===== src/rtl/mem_access_unit.sv =====
// Load/store unit: one outstanding data-bus access, with a timeout and a one-entry skid for stalled results.
// Build option: define RVGA_MEM_MISALIGN_TRAP_EN to trap misaligned half/word ops instead of issuing them.
module mem_access_unit #(
    parameter int TIMEOUT_CYCLES = 256,
    parameter bit ZERO_RD_ON_ERR = 1'b1,
    localparam int CW_W = 132
) (
    input  logic            clk,
    input  logic            rst,
    input  logic            stall,
    input  logic [CW_W-1:0] ex_mem_cword,
    input  logic            ex_mem_valid,
    input  logic            ld_unsigned,
    output logic            ex_mem_ready,
    output logic [31:0]     dddr_addr,
    output logic            dddr_read,
    output logic            dddr_write,
    output logic [31:0]     dddr_wdata,
    output logic [3:0]      dddr_byteen,
    input  logic [31:0]     dddr_rdata,
    input  logic            dddr_resp,
    output logic [CW_W-1:0] mem_wb_cword,
    output logic            mem_wb_valid,
    output logic [1:0]      mem_err
);

    // cword layout: [31:0] imm, [63:32] rs1_data, [95:64] rs2_data, [127:96] rd_data,
    // [128] dddr_read, [129] dddr_write, [131:130] dwidth (0 byte, 1 half, 2/3 word)
    localparam logic [1:0] W_BYTE   = 2'd0;
    localparam logic [1:0] W_HALF   = 2'd1;
    localparam logic [1:0] ERR_NONE = 2'd0;
    localparam logic [1:0] ERR_TMO  = 2'd1;
    localparam logic [1:0] ERR_MIS  = 2'd2;
    localparam logic [15:0] TMO_LAST = 16'(TIMEOUT_CYCLES - 1);

    typedef enum logic {IDLE, ACCESS} state_t;
    state_t state_reg, state_next;

    logic [31:0]     op_imm, op_rs1, op_rs2, acc_addr;
    logic            op_read, op_write, op_is_mem, op_store;
    logic [1:0]      op_width;
    logic [31:0]     st_wdata;
    logic [3:0]      st_byteen;
    logic            trap;
    logic            accept, accept_mem, accept_pass, accept_trap;
    logic            resp_done, tmo_hit;

    logic [1:0]      width_reg;
    logic            uns_reg, is_rd_reg, is_wr_reg;
    logic [CW_W-1:0] cword_reg;
    logic [15:0]     tmo_cnt_reg;

    logic [31:0]     ld_shifted, ld_data;
    logic            res_valid;
    logic [CW_W-1:0] res_cword;
    logic [1:0]      res_err;

    logic            skid_valid_reg;
    logic [CW_W-1:0] skid_cword_reg;
    logic [1:0]      skid_err_reg;

    assign op_imm    = ex_mem_cword[31:0];
    assign op_rs1    = ex_mem_cword[63:32];
    assign op_rs2    = ex_mem_cword[95:64];
    assign op_read   = ex_mem_cword[128];
    assign op_write  = ex_mem_cword[129];
    assign op_width  = ex_mem_cword[131:130];
    assign op_is_mem = op_read | op_write;
    assign op_store  = op_write & ~op_read;
    assign acc_addr  = op_imm + op_rs1;

    // Per-lane store data replication and byte-enable decode.
    generate
        for (genvar gi = 0; gi < 4; gi++) begin : g_lane
            assign st_wdata[8*gi +: 8] = (op_width == W_BYTE) ? op_rs2[7:0] :
                                         (op_width == W_HALF) ? op_rs2[8*(gi%2) +: 8] :
                                                                op_rs2[8*gi +: 8];
            assign st_byteen[gi] = (op_width == W_BYTE) ? (acc_addr[1:0] == 2'(gi)) :
                                   (op_width == W_HALF) ? (acc_addr[1] == (gi >= 2)) :
                                                          1'b1;
        end
    endgenerate

`ifdef RVGA_MEM_MISALIGN_TRAP_EN
    assign trap = op_is_mem & (((op_width == W_HALF) & acc_addr[0]) |
                               (op_width[1] & (acc_addr[1:0] != 2'b00)));
`else
    assign trap = 1'b0;
`endif

    assign accept      = ex_mem_ready & ex_mem_valid;
    assign accept_mem  = accept & op_is_mem & ~trap;
    assign accept_trap = accept & op_is_mem & trap;
    assign accept_pass = accept & ~op_is_mem;
    assign resp_done   = (state_reg == ACCESS) & dddr_resp;
    assign tmo_hit     = (state_reg == ACCESS) & ~dddr_resp & (tmo_cnt_reg == TMO_LAST);

    always_ff @(posedge clk or posedge rst) begin
        if (rst) begin
            state_reg <= IDLE;
        end else begin
            state_reg <= state_next;
        end
    end

    always_comb begin
        state_next = state_reg;
        case (state_reg)
            IDLE:    if (accept_mem) state_next = ACCESS;
            ACCESS:  if (resp_done || tmo_hit) state_next = IDLE;
            default: state_next = IDLE;
        endcase
    end

    // Strobes stay up through the response cycle and fall with the timeout edge.
    always_comb begin
        ex_mem_ready = (state_reg == IDLE) & ~stall & ~rst & ~skid_valid_reg;
        dddr_read    = (state_reg == ACCESS) & is_rd_reg;
        dddr_write   = (state_reg == ACCESS) & is_wr_reg;
    end

    always_ff @(posedge clk or posedge rst) begin
        if (rst) begin
            dddr_addr   <= '0;
            dddr_wdata  <= '0;
            dddr_byteen <= '0;
            width_reg   <= '0;
            uns_reg     <= 1'b0;
            is_rd_reg   <= 1'b0;
            is_wr_reg   <= 1'b0;
            cword_reg   <= '0;
            tmo_cnt_reg <= '0;
        end else if (accept_mem) begin
            dddr_addr   <= acc_addr;
            dddr_wdata  <= st_wdata;
            dddr_byteen <= op_store ? st_byteen : 4'b0000;
            width_reg   <= op_width;
            uns_reg     <= ld_unsigned;
            is_rd_reg   <= op_read;
            is_wr_reg   <= op_store;
            cword_reg   <= ex_mem_cword;
            tmo_cnt_reg <= '0;
        end else if (state_reg == ACCESS && !dddr_resp && !tmo_hit) begin
            tmo_cnt_reg <= tmo_cnt_reg + 16'd1;
        end
    end

    assign ld_shifted = dddr_rdata >> {addr_lsb(dddr_addr), 3'b000};

    function automatic logic [1:0] addr_lsb(input logic [31:0] a);
        return a[1:0];
    endfunction

    always_comb begin
        case (width_reg)
            W_BYTE:  ld_data = {{24{~uns_reg & ld_shifted[7]}}, ld_shifted[7:0]};
            W_HALF:  ld_data = {{16{~uns_reg & ld_shifted[15]}}, ld_shifted[15:0]};
            default: ld_data = ld_shifted;
        endcase
    end

    always_comb begin
        res_valid = 1'b0;
        res_cword = cword_reg;
        res_err   = ERR_NONE;
        if (accept_pass) begin
            res_valid = 1'b1;
            res_cword = ex_mem_cword;
        end else if (accept_trap) begin
            res_valid = 1'b1;
            res_cword = ex_mem_cword;
            res_err   = ERR_MIS;
            if (op_read && ZERO_RD_ON_ERR) res_cword[127:96] = '0;
        end else if (resp_done) begin
            res_valid = 1'b1;
            if (is_rd_reg) res_cword[127:96] = ld_data;
        end else if (tmo_hit) begin
            res_valid = 1'b1;
            res_err   = ERR_TMO;
            if (is_rd_reg && ZERO_RD_ON_ERR) res_cword[127:96] = '0;
        end
    end

    // A result produced under stall parks in the skid; ready stays low until it drains.
    always_ff @(posedge clk or posedge rst) begin
        if (rst) begin
            mem_wb_cword   <= '0;
            mem_wb_valid   <= 1'b0;
            mem_err        <= ERR_NONE;
            skid_valid_reg <= 1'b0;
            skid_cword_reg <= '0;
            skid_err_reg   <= ERR_NONE;
        end else if (!stall) begin
            if (skid_valid_reg) begin
                mem_wb_cword   <= skid_cword_reg;
                mem_err        <= skid_err_reg;
                mem_wb_valid   <= 1'b1;
                skid_valid_reg <= 1'b0;
            end else if (res_valid) begin
                mem_wb_cword <= res_cword;
                mem_err      <= res_err;
                mem_wb_valid <= 1'b1;
            end else begin
                mem_wb_valid <= 1'b0;
            end
        end else if (res_valid) begin
            skid_cword_reg <= res_cword;
            skid_err_reg   <= res_err;
            skid_valid_reg <= 1'b1;
        end
    end

endmodule

===== config.mk =====
export PLATFORM = asap7
export DESIGN_NAME = mem_access_unit
export DESIGN_NICKNAME = d
export VERILOG_FILES = /design/src/rtl/mem_access_unit.sv
export SDC_FILE = /design/constraint.sdc
export NUM_CORES = 1
export LEC_CHECK = 0
export ABC_CLOCK_PERIOD_IN_PS = 3690
export BUFFER_PORTS_ARGS = -buffer_cell BUFx2_ASAP7_75t_R
export CORE_AREA = 1 1 23.1 34.2
export CORNER = TC
export CTS_BUF_LIST = BUFx8_ASAP7_75t_R
export DETAILED_ROUTE_END_ITERATION = 7
export DIE_AREA = 0 0 24.1 35.2
export HOLD_SLACK_MARGIN = 15.0
export PLACE_DENSITY = 0.77
export SLEW_MARGIN = 20
export SYNTH_ARGS = -nofsm -noshare
export SYNTH_HDL_FRONTEND = slang
export SYNTH_SLANG_ARGS = --single-unit

===== constraint.sdc =====
# times in ps, capacitances in fF
create_clock -name clk -period 3690 [get_ports clk]
set_input_delay 553.5 -clock clk [delete_from_list [all_inputs] [get_ports clk]]
set_output_delay 553.5 -clock clk [all_outputs]
set_load 5 [all_outputs]

; After elaboration in Yosys (flattened, before gate mapping)
; Index checks and enable logic that the tools add are counted.
[word_totals]
register_bits = 492
inputBits = 170
word_cells = 99
[op_classes]
addsub = 2
n_eq_ne = 7
shift = 1
mux = 37
bitwise = 24
reduce_logical = 12
[op_table]
columns = cell, count
row1 = 132-bit 2-to-1 mux, 3
row2 = 32-bit 2-to-1 mux, 4
row3 = 32-bit case mux with 2 select lines, 1
row4 = 8-bit 2-to-1 mux, 5
row5 = 32-bit adder, 1
row6 = 16-bit 2-to-1 mux, 2
row7 = 32-bit by 5-bit right shift with 32-bit output, 1
row8 = 1-bit 2-to-1 mux, 17
row9 = 16-bit by 1-bit adder with 16-bit output (second input constant), 1
row10 = 16-bit by 8-bit equality test with 1-bit output (second input constant), 1
row11 = 1-bit bitwise AND, 14
row12 = 1-bit inverter, 9
row13 = 2-bit by 1-bit equality test with 1-bit output (second input constant), 3
row14 = 2-bit zero test, 3
row15 = 2-bit 2-to-1 mux, 3
row16 = 2-bit equality test (second input constant), 2
row17 = 4-bit 2-to-1 mux, 1
row18 = 2-bit AND reduction, 2
row19 = 2-bit nonzero test, 2
row20 = 1-bit logical AND, 2
row21 = 1-bit zero test, 2
row22 = 2-bit by 1-bit inequality test with 1-bit output (second input constant), 1
row23 = 1-bit case mux with 2 select lines, 1
row24 = 1-bit logical OR, 1
row25 = 1-bit OR, 1

; Logic depth before layout (Yosys ltp)
; Gate-level depths: netlist (run 1).
[logic_depth]
word_depth = 9
ltp_mapped = 11
ltp_nobuf = 10

; Worst setup path before layout (run 1)
; No wires, ideal clock.
[synth_timing]
path_kind = input to output
start = input port rst
end = output port ex_mem_ready
arrival_ps = 1402.1
required_time_ps = 3136.5
path_slack_ps = 1734.4
path_stages = 2
path_buffers = 0
path_cell_list = INVx2 AND4x1
[synth_via]
elab_chain_len = 3
[synth_lines]
columns = item, line_no
row1 = start: declaration, 9  ; input logic rst,
row2 = 1-bit inverter, 117  ; ex_mem_ready = (state_reg == IDLE) & ~stall & ~rst & ~skid_valid_reg;
row3 = 1-bit bitwise AND (2 in a row), 117
row4 = end: declaration, 14  ; output logic ex_mem_ready,
; No other way between the ends.

; Worst setup path in the final report (run 1)
; Ends and elaborated chain as after synthesis.

==> results.py, run 1 <==
metrics = {
    "critical_path": {
        "crit_required_ps": 3137,
        "worstSetupPathType": "input port to primary output",
        "start_kind": "input port",
        "path_common_cell": "BUFx2",
        "cp.arrival_ps": 745,
        "critical-path-max-stage-delay_ps": 50,
        "critPathCaptureType": "primary output",
        "cp_cell_sequence": "BUFx2, INVx8, AND4x1, BUFx2",
        "critPathSlowestCell": "AND4x1",
        "crit_fanout": 128,
    },
    "power_and_ir_drop": {
        "intPower_mw": 0.403,
        "p_leak_nw": 319,
        "p_per_area_nw_per_um2": 1390,
        "switching_power_mw": 0.231,
        "irDropWorstVdd_v": 0.00103,
        "pwr-share-clk_pct": 19.5,
        "pwr-share-comb_pct": 38.5,
        "seq_power_share_pct": 42.0,
        "switching_share_pct": 36.4,
    },
    "run_status": {
        "status": "finished with violations",
        "violations": "max-slew violations",
    },
    "route": {
        "drt_iter0_drc": 779,
        "wl_m3_mm": 5.10,
        "drc": 0,
        "drt_first_pass_iters": 5,
        "route.m4.wl_mm": 1.18,
        "avgRoutedWirePerCell_um": 2.56,
        "wl_mm": 9.72,
        "wl_m2_mm": 3.12,
        "dr_total_vias": 29400,
        "ant_nets": 0,
        "via_per_inst": 7.74,
    },
    "global_route": {
        "track_usage_pct": 13.4,
        "grt_pass1_wl_mm": 14.7,
        "grt_overflow": 0,
        "grt_max_degree": 173,
        "grt_pass1_vias": 26600,
    },
    "logic_synthesis": {
        "yosysWarningCount": 1,
        "synth_ff_type": "DFFASRHQNx1",
        "syn_area_um2": 396,
        "async_reset_ff_share_pct": 100,
        "ys_seq_elements": 479,
        "synth_cell_types": 42,
        "syn_area_per_cell_um2": 0.142,
        "synthCells": 2783,
        "ys_seq_area_share_pct": 45.8,
    },
    "floorplanning": {
        "core_area_um2": 726,
        "initial_utilization_pct": 54.6,
        "pin_count": 376,
        "die-area_um2": 848,
        "die_x_um": 24.1,
        "chipHeight_um": 35.2,
        "num_rows": 122,
    },
    "clock_network": {
        "cts_sinks": 479,
        "cts_tree": "built",
        "clk_pin_slew_ps": 17,
        "clockBufferDepth": 3,
        "post_cts.repair.setup_buffers": 0,
        "post_cts_resized": 0,
        "clock_latency_ps": 92,
        "cts_made_buffers": 54,
        "htreeDepth": 2,
        "root_buffer": "BUFx8",
        "ctsHoldBuffers": 0,
    },
    "timing": {
        "tightest_slew_ps": 351,
        "report.final.slew_viol_count": 41,
        "fmax_mhz": 770,
        "fin_worst_skew_ps": 7.63,
        "relSlewSlack_pct": -9.84,
        "timing.setup.tns_ps": 0,
        "finalSetupViolCount": 0,
        "hold_viol_final": 0,
        "period_share_pct": 35.2,
        "grt_setup_unrepaired": "false",
        "period_minus_slack_ps": 1299,
    },
    "cells_and_area": {
        "syn_to_final_growth_pct": 15.0,
        "fillers": 3658,
        "layout.cells.non_filler": 3803,
        "final_core_util_pct": 62.8,
        "num-nets-final": 3688,
        "drive_gt1_share_pct": 33.9,
        "antenna_cells": 0,
    },
    "placed_design": {
        "gp_congestion": 0.586,
        "port_buffers": 374,
        "hpwl_mm": 6.74,
        "dp_cells": 3696,
    },
    "min_path": {
        "hold_class": "flip-flop to flip-flop",
    },
    "flow_run": {
        "cap_violations": 0,
    },
}
-- layout make-up --
class / instances / area, um2 / area share [%]
multi-input combinational: 1835 / 187 / 41.1
sequential: 479 / 182 / 39.8
timing repair buffer: 405 / 33.2 / 7.28
tie: 480 / 21.0 / 4.60
clock buffer: 73 / 12.8 / 2.80
inverter: 262 / 11.6 / 2.54
tap: 244 / 7.12 / 1.56
clock inverter: 25 / 1.33 / 0.291
-- cells by family after synthesis --
kind of cell	after synthesis	synth area share (%)
compound gates	1005	27.4
xor+xnor	62	2.51
fa+ha+maj	23	0.780
buf+inv	467	6.88
flops	479	45.8
other cells	2	0.0221
simple gates	745	16.6
-- cells in the mapped netlist (5+ instances only) --
| cell | n | area, um2 |
|---|---|---|
| AND2x2 | 76 | 6.65 |
| AND3x1 | 35 | 3.06 |
| AND4x1 | 5 | 0.510 |
| AO21x1 | 246 | 21.5 |
| AO221x1 | 47 | 6.85 |
| AO22x1 | 7 | 0.919 |
| AO31x2 | 9 | 2.10 |
| AOI211x1 | 6 | 1.05 |
| AOI21x1 | 133 | 15.5 |
| BUFx2 | 175 | 12.8 |
| BUFx3 | 25 | 2.19 |
| DFFASRHQNx1 | 479 | 182 |
| INVx1 | 260 | 11.4 |
| MAJx2 | 22 | 2.89 |
| NAND2x1 | 410 | 35.9 |
| NOR2x1 | 151 | 13.2 |
| OA211x2 | 166 | 19.4 |
| OA21x2 | 343 | 35.0 |
| OAI21x1 | 34 | 3.97 |
| OR2x2 | 33 | 2.89 |
| OR3x1 | 21 | 1.84 |
| OR4x1 | 7 | 0.714 |
| XNOR2x2 | 15 | 2.41 |
| XOR2x2 | 47 | 7.54 |
-- through the flow --
stage	power, mW	setup slack (ps)	instance area [um2]	hold slack (ps)
detailed placement	0.511	2398	438	56.2
CTS	0.634	2398	452	55.8
global placement	0.507	2401	438	55.1
floorplan	0.460	1734	417	53.6
finish	0.635	2391	456	55.4
global route	0.653	2384	456	57.3
-- routing by layer --
layer	global-route usage [%]	part of all wire [%]	vias up
M2	29.8	32	16600
M5	2.94	3.3	2
M4	3.50	12	276
M6	0	0	0
M1	-	-	10300
M3	29.2	52	2263
M7	0	0	-
-- cell usage in the layout (no fill, tap or decap), drive strengths merged, types with 33 or more instances in the layout --
| master | Yosys | final |
|---|---|---|
| OAI21 | 34 | 34 |
| OR2 | 33 | 33 |
| AND2 | 76 | 76 |
| XOR2 | 47 | 47 |
| BUF | 205 | 478 |
| AOI21 | 133 | 133 |
| NOR2 | 151 | 151 |
| AND3 | 35 | 35 |
| AO221 | 47 | 47 |
| INV | 262 | 287 |
| OA211 | 166 | 166 |
| DFFASRHQN | 479 | 479 |
| AO21 | 246 | 246 |
| TIEHI | 1 | 479 |
| NAND2 | 410 | 410 |
| OA21 | 343 | 343 |
-- power by group through the flow --
stage / registers, mW / logic [mW] / clock network [mW]
2_1_floorplan: 0.263 / 0.196 / 0
3_3_place_gp: 0.268 / 0.239 / 0
3_5_place_dp: 0.269 / 0.242 / 0
4_1_cts: 0.266 / 0.243 / 0.124
5_1_grt: 0.269 / 0.254 / 0.129
6_report: 0.266 / 0.244 / 0.124
-- worst paths after layout --
check / start / end / slack [ps] / depth (start not counted)
max: rst / ex_mem_ready / 2391 / 4
min: skid_cword_reg[129] / skid_cword_reg[129] / 55 / 1
max reg2reg: skid_valid_reg / mem_wb_cword[49] / 2967 / 9
min reg2reg: skid_cword_reg[129] / skid_cword_reg[129] / 55 / 1
max in group asynchronous: rst / dddr_addr[22] / 2842 / 4
min in group asynchronous: rst / mem_wb_cword[127] / 473 / 2
-- critical path: cells and delay by family --
family,cells,cell delay (ps)
buffers and inverters,3,90
and+or+nand+nor,1,50
Power figures use the tool's default switching activity.
==> run 2, diff against run 1 <==
- ABC_CLOCK_PERIOD_IN_PS: 3690 -> 1190
- PLACE_DENSITY: 0.77 -> 0.8
- clock period: 3690 -> 1190 ps (I/O delays scaled with it)
==> run 2 against run 1 <==
Effect of this change: critical path depth is 5 higher; first-iteration DRC count is 1.3% lower; clock skew hardly changed; non-clock buffer count is 1 lower; critical endpoint is now skid_cword_reg[53]; via count is 1.4% lower; hold slack better by 0.55 ps; clock-buffer cell count is 7 lower; worst setup slack worse by 1900 ps; sequential share of layout area is 0.055 points higher; power grew to 3.1 times the previous value; combinational power grew to 3.1 times the previous value; global-route usage is 0.36 points lower; the run now ends clean.
==> results.py, run 2 (synthesis results as in run 1) <==
metrics = {
    "route": {
        "dr_total_vias": 29000,
        "drt_first_pass_iters": 5,
        "drc": 0,
        "wl_mm": 9.41,
        "avgRoutedWirePerCell_um": 2.48,
        "via_per_inst": 7.65,
        "wl_m3_mm": 4.87,
        "route.m4.wl_mm": 1.18,
        "wl_m2_mm": 3.11,
        "drt_iter0_drc": 769,
        "ant_nets": 0,
    },
    "clock_network": {
        "cts_sinks": 479,
        "post_cts_resized": 0,
        "clk_pin_slew_ps": 16,
        "cts_tree": "built",
        "cts_made_buffers": 54,
        "htreeDepth": 2,
        "post_cts.repair.setup_buffers": 0,
        "clock_latency_ps": 92,
        "root_buffer": "BUFx8",
        "ctsHoldBuffers": 0,
        "clockBufferDepth": 3,
    },
    "placed_design": {
        "port_buffers": 374,
        "dp_cells": 3695,
        "gp_congestion": 0.572,
        "dp_slack_ps": 438,
        "hpwl_mm": 6.51,
    },
    "run_status": {
        "status": "finished clean",
    },
    "timing": {
        "report.final.slew_viol_count": 0,
        "period_share_pct": 58.7,
        "tightest_slew_ps": 262,
        "fin_ws_ps": 491,
        "period_minus_slack_ps": 699,
        "fmax_mhz": 1430,
        "finalSetupViolCount": 0,
        "hold_viol_final": 0,
        "fin_worst_skew_ps": 7.67,
        "relSlewSlack_pct": 18.2,
        "timing.setup.tns_ps": 0,
        "grt_setup_unrepaired": "false",
        "holdWs_ps": 56.0,
    },
    "cells_and_area": {
        "drive_gt1_share_pct": 33.6,
        "num-nets-final": 3687,
        "syn_to_final_growth_pct": 14.9,
        "layout.cells.non_filler": 3797,
        "antenna_cells": 0,
        "final_cell_mix": "DFFASRHQNx1 (479), TIEHIx1 (479), NAND2x1 (410)",
    },
    "floorplanning": {
        "core_area_um2": 726,
        "chipHeight_um": 35.2,
        "pin_count": 376,
        "die_x_um": 24.1,
        "die-area_um2": 848,
        "initial_utilization_pct": 54.6,
        "num_rows": 122,
    },
    "critical_path": {
        "cp.arrival_ps": 780,
        "worstSetupPathType": "input port to flip-flop",
        "regToRegSetupSlack_ps": 550,
        "critPathCaptureType": "flip-flop",
        "crit_required_ps": 1271,
        "crit_fanout": 100,
        "start_kind": "input port",
    },
    "power_and_ir_drop": {
        "pwr-share-clk_pct": 18.7,
        "intPower_mw": 1.23,
        "switching_power_mw": 0.710,
        "p_leak_nw": 319,
        "seq_power_share_pct": 42.6,
        "pwr-share-comb_pct": 38.7,
        "power.total_mw": 1.94,
        "p_per_area_nw_per_um2": 4260,
        "irDropWorstVdd_v": 0.00270,
        "switching_share_pct": 36.6,
    },
    "global_route": {
        "grt_pass1_vias": 25500,
        "grt_max_degree": 169,
        "track_usage_pct": 13.1,
        "grt_pass1_wl_mm": 14.3,
        "grt_overflow": 0,
    },
    "flow_run": {
        "cap_violations": 0,
    },
    "min_path": {
        "hold_class": "flip-flop to flip-flop",
    },
}
## run 2: changes by cell type in the layout (fill, tap and decap cells not counted), sizes merged
cell and change:
BUF -8, INV +2
## run 2: worst paths after layout
| kind | start | end | cells past startpoint |
|---|---|---|---|
| setup / recovery | rst | skid_cword_reg[53] | 9 |
| hold / removal | skid_cword_reg[101] | skid_cword_reg[101] | 1 |
| setup reg to reg | skid_valid_reg | skid_cword_reg[53] | 7 |
| hold reg to reg | skid_cword_reg[101] | skid_cword_reg[101] | 1 |
| max in group asynchronous | rst | skid_cword_reg[57] | 5 |
| min in group asynchronous | rst | mem_wb_cword[100] | 2 |
## run 2: critical path, stage by stage
cell and delay [ps]:
BUFx2 26, INVx11 23, AND5x1 123, AND2x2 91, OR3x1 36, AND2x2 69, BUFx10 68, NOR2x1 31
AO21x1 28
## run 2: routing by layer
metal | track usage (%) | up-vias | part of all wire (%)
M7 | 0 | - | 0
M1 | - | 10300 | -
M4 | 3.66 | 244 | 13
M5 | 2.50 | 2 | 2.7
M3 | 28.0 | 2105 | 52
M6 | 0 | 0 | 0
M2 | 29.6 | 16400 | 33
## run 2: final cells by class
| cell class | count | area (um2) |
|---|---|---|
| clock buffer | 66 | 11.5 |
| clock inverter | 27 | 1.33 |
| sequential | 479 | 182 |
| tap | 244 | 7.12 |
| fill | 3798 | 270 |
| timing repair buffer | 404 | 33.7 |
| multi-input combinational | 1835 | 187 |
| tie | 480 | 21.0 |
| inverter | 262 | 11.6 |
## run 2: power by group through the flow
stage	clock network [mW]	logic (mW)	registers [mW]
finish	0.362	0.751	0.827
global placement	0	0.739	0.835
global route	0.380	0.784	0.836
floorplan	0	0.608	0.814
CTS	0.365	0.749	0.826
detailed placement	0	0.746	0.835
## run 2: metrics by stage
| stage | instance area (um2) | util, % |
|---|---|---|
| 3_5_place_dp | 439 | 60.5 |
| 2_1_floorplan | 417 | - |
| 4_1_cts | 452 | 62.2 |
| 6_report | 455 | 62.7 |
| 5_1_grt | 455 | 62.7 |
| 3_3_place_gp | 439 | 60.5 |
==> run 3, diff against run 2 <==
- ABC_CLOCK_PERIOD_IN_PS: 1190 -> 650
- PLACE_DENSITY: 0.8 -> 0.77
- clock period: 1190 -> 650 ps (I/O delays scaled with it)
==> run 3 against run 2 <==
Effect of this change: the run now ends with max-slew violations unresolved; clock power grew 81%; combinational power grew 86%; hold slack lost 28 ps; sequential power grew 81%; power grew 83%; clock skew shrank 0.20 ps; critical path depth is the same; register-to-register slack lost 450 ps; global-route usage grew 0.40 points; cell area grew 0.16%; core utilization grew 0.10 points; sequential cell count is the same; critical path type unchanged; critical endpoint is now cword_reg[126].
==> results.py, run 3 (synthesis results as in run 1) <==
metrics = {
    "run_status": {
        "status": "finished with violations",
        "violations": "max-slew violations",
    },
    "clock_network": {
        "cts_sinks": 479,
        "cts_tree": "built",
        "clock_latency_ps": 92,
        "htreeDepth": 2,
        "clockBufferDepth": 3,
        "post_cts_resized": 0,
        "cts_made_buffers": 54,
        "clk_pin_slew_ps": 16,
        "root_buffer": "BUFx8",
    },
    "timing": {
        "finalSetupViolCount": 0,
        "timing.setup.tns_ps": 0,
        "grt_setup_unrepaired": "false",
        "period_minus_slack_ps": 547,
        "hold_viol_final": 0,
        "relSlewSlack_pct": -49.2,
        "fin_worst_skew_ps": 7.47,
        "tightest_slew_ps": 478,
        "fmax_mhz": 1830,
        "report.final.slew_viol_count": 84,
        "period_share_pct": 84.2,
    },
    "placed_design": {
        "gp_congestion": 0.585,
        "port_buffers": 374,
        "hpwl_mm": 6.82,
        "placed_cell_area_um2": 440,
    },
    "critical_path": {
        "critPathCaptureType": "flip-flop",
        "crit_fanout": 132,
        "rr_endpoint": "cword_reg[126]",
        "start_kind": "input port",
        "rr_worst_depth": 6,
        "r2r_start": "state_reg",
        "regToRegSetupSlack_ps": 104,
        "cp.arrival_ps": 616,
        "worstSetupPathType": "input port to flip-flop",
        "crit_required_ps": 719,
    },
    "power_and_ir_drop": {
        "irDropWorstVdd_v": 0.00450,
        "intPower_mw": 2.25,
        "p_leak_nw": 320,
        "pwr-share-clk_pct": 18.4,
        "seq_power_share_pct": 42.2,
        "switching_share_pct": 36.8,
        "switching_power_mw": 1.31,
        "p_per_area_nw_per_um2": 7800,
        "pwr-share-comb_pct": 39.3,
    },
    "cells_and_area": {
        "drive_gt1_share_pct": 33.8,
        "multi_input_area_um2": 187,
        "fillers": 3759,
        "num-nets-final": 3695,
        "syn_to_final_growth_pct": 15.1,
        "final_design_area_no_fill_um2": 456,
        "seqCellArea_um2": 182,
        "final_cell_mix": "DFFASRHQNx1 (479), TIEHIx1 (479), NAND2x1 (410)",
        "antenna_cells": 0,
    },
    "min_path": {
        "hold_depth": 2,
        "hold_class": "input port to flip-flop",
        "hp-start": "ex_mem_cword[128]",
        "hold-path-endpoint": "dddr_byteen[1]",
    },
    "global_route": {
        "grt_pass1_wl_mm": 14.8,
        "track_usage_pct": 13.5,
        "grt_max_degree": 184,
        "grt_overflow": 0,
        "grt_pass1_vias": 26600,
    },
    "route": {
        "via_per_inst": 7.77,
        "drt_first_pass_iters": 5,
        "drt_iter0_drc": 749,
        "drc": 0,
        "avgRoutedWirePerCell_um": 2.58,
        "wl_mm": 9.82,
        "dr_total_vias": 29600,
        "ant_nets": 0,
    },
    "floorplanning": {
        "die_x_um": 24.1,
        "pin_count": 376,
        "num_rows": 122,
        "chipHeight_um": 35.2,
        "die-area_um2": 848,
        "initial_utilization_pct": 54.6,
        "core_area_um2": 726,
    },
    "flow_run": {
        "cap_violations": 0,
    },
}
==> run 3: worst max-delay path by stage <==
stage,endpoint,start,cells past startpoint
final,cword_reg[126],rst,9
after CTS,mem_wb_cword[112],dddr_addr[0],9
after global routing,mem_wb_cword[112],dddr_addr[0],9
after global placement,tmo_cnt_reg[15],rst,10
after detailed placement,tmo_cnt_reg[15],rst,10
after floorplan,tmo_cnt_reg[15],rst,9
==> run 3: cell type report <==
| class | instances | share of cell area [%] |
|---|---|---|
| multi-input cells | 1835 | 41.1 |
| clock inverters | 25 | 0.272 |
| inverters | 262 | 2.55 |
| repair buffers | 412 | 7.61 |
| well taps | 244 | 1.56 |
| flip-flops and latches | 479 | 39.8 |
| clock buffers | 65 | 2.49 |
| tie cells | 480 | 4.60 |
==> run 3: worst max-delay path, cell delays in order <==
cell and delay [ps]:
BUFx2 15, BUFx2 30, INVx13 22, AND5x1 69, BUFx3 45, OAI21x1 37
BUFx10 43, NAND2x1 62, OA21x2 32
==> run 3: power groups by stage <==
stage               Sequential, mW  Combinational [mW]  Clock (mW)
global placement              1.51                1.37           0
detailed placement            1.52                1.38           0
CTS                           1.50                1.39       0.657
finish                        1.50                1.40       0.655
floorplan                     1.48                1.11           0
global route                  1.52                1.45       0.686
==> run 3: what timing repair did <==
action	CTS	global route
endpoints found under the hold margin	4	0
setup buffers	0	0
hold buffers	1	0
==> run 3: stage by stage <==
stage,hold slack (ps),power (mW),setup slack (ps),cells,utilization [%]
global route,20.7,3.66,171,3802,62.8
finish,27.8,3.56,103,3802,62.8
global placement,55.3,2.88,140,3704,60.7
floorplan,53.6,2.60,38.3,3261,-
detailed placement,56.0,2.90,135,3704,60.7
CTS,21.1,3.55,189,3795,62.4
==> run 3: routing by layer <==
layer	wire length, um	share of wire (%)	global-route usage, %
M7	3	0.031	0
M6	1	0.010	0
M5	346	3.5	3.17
M4	1250	13	3.43
M3	5120	52	29.4
M2	3100	32	29.7
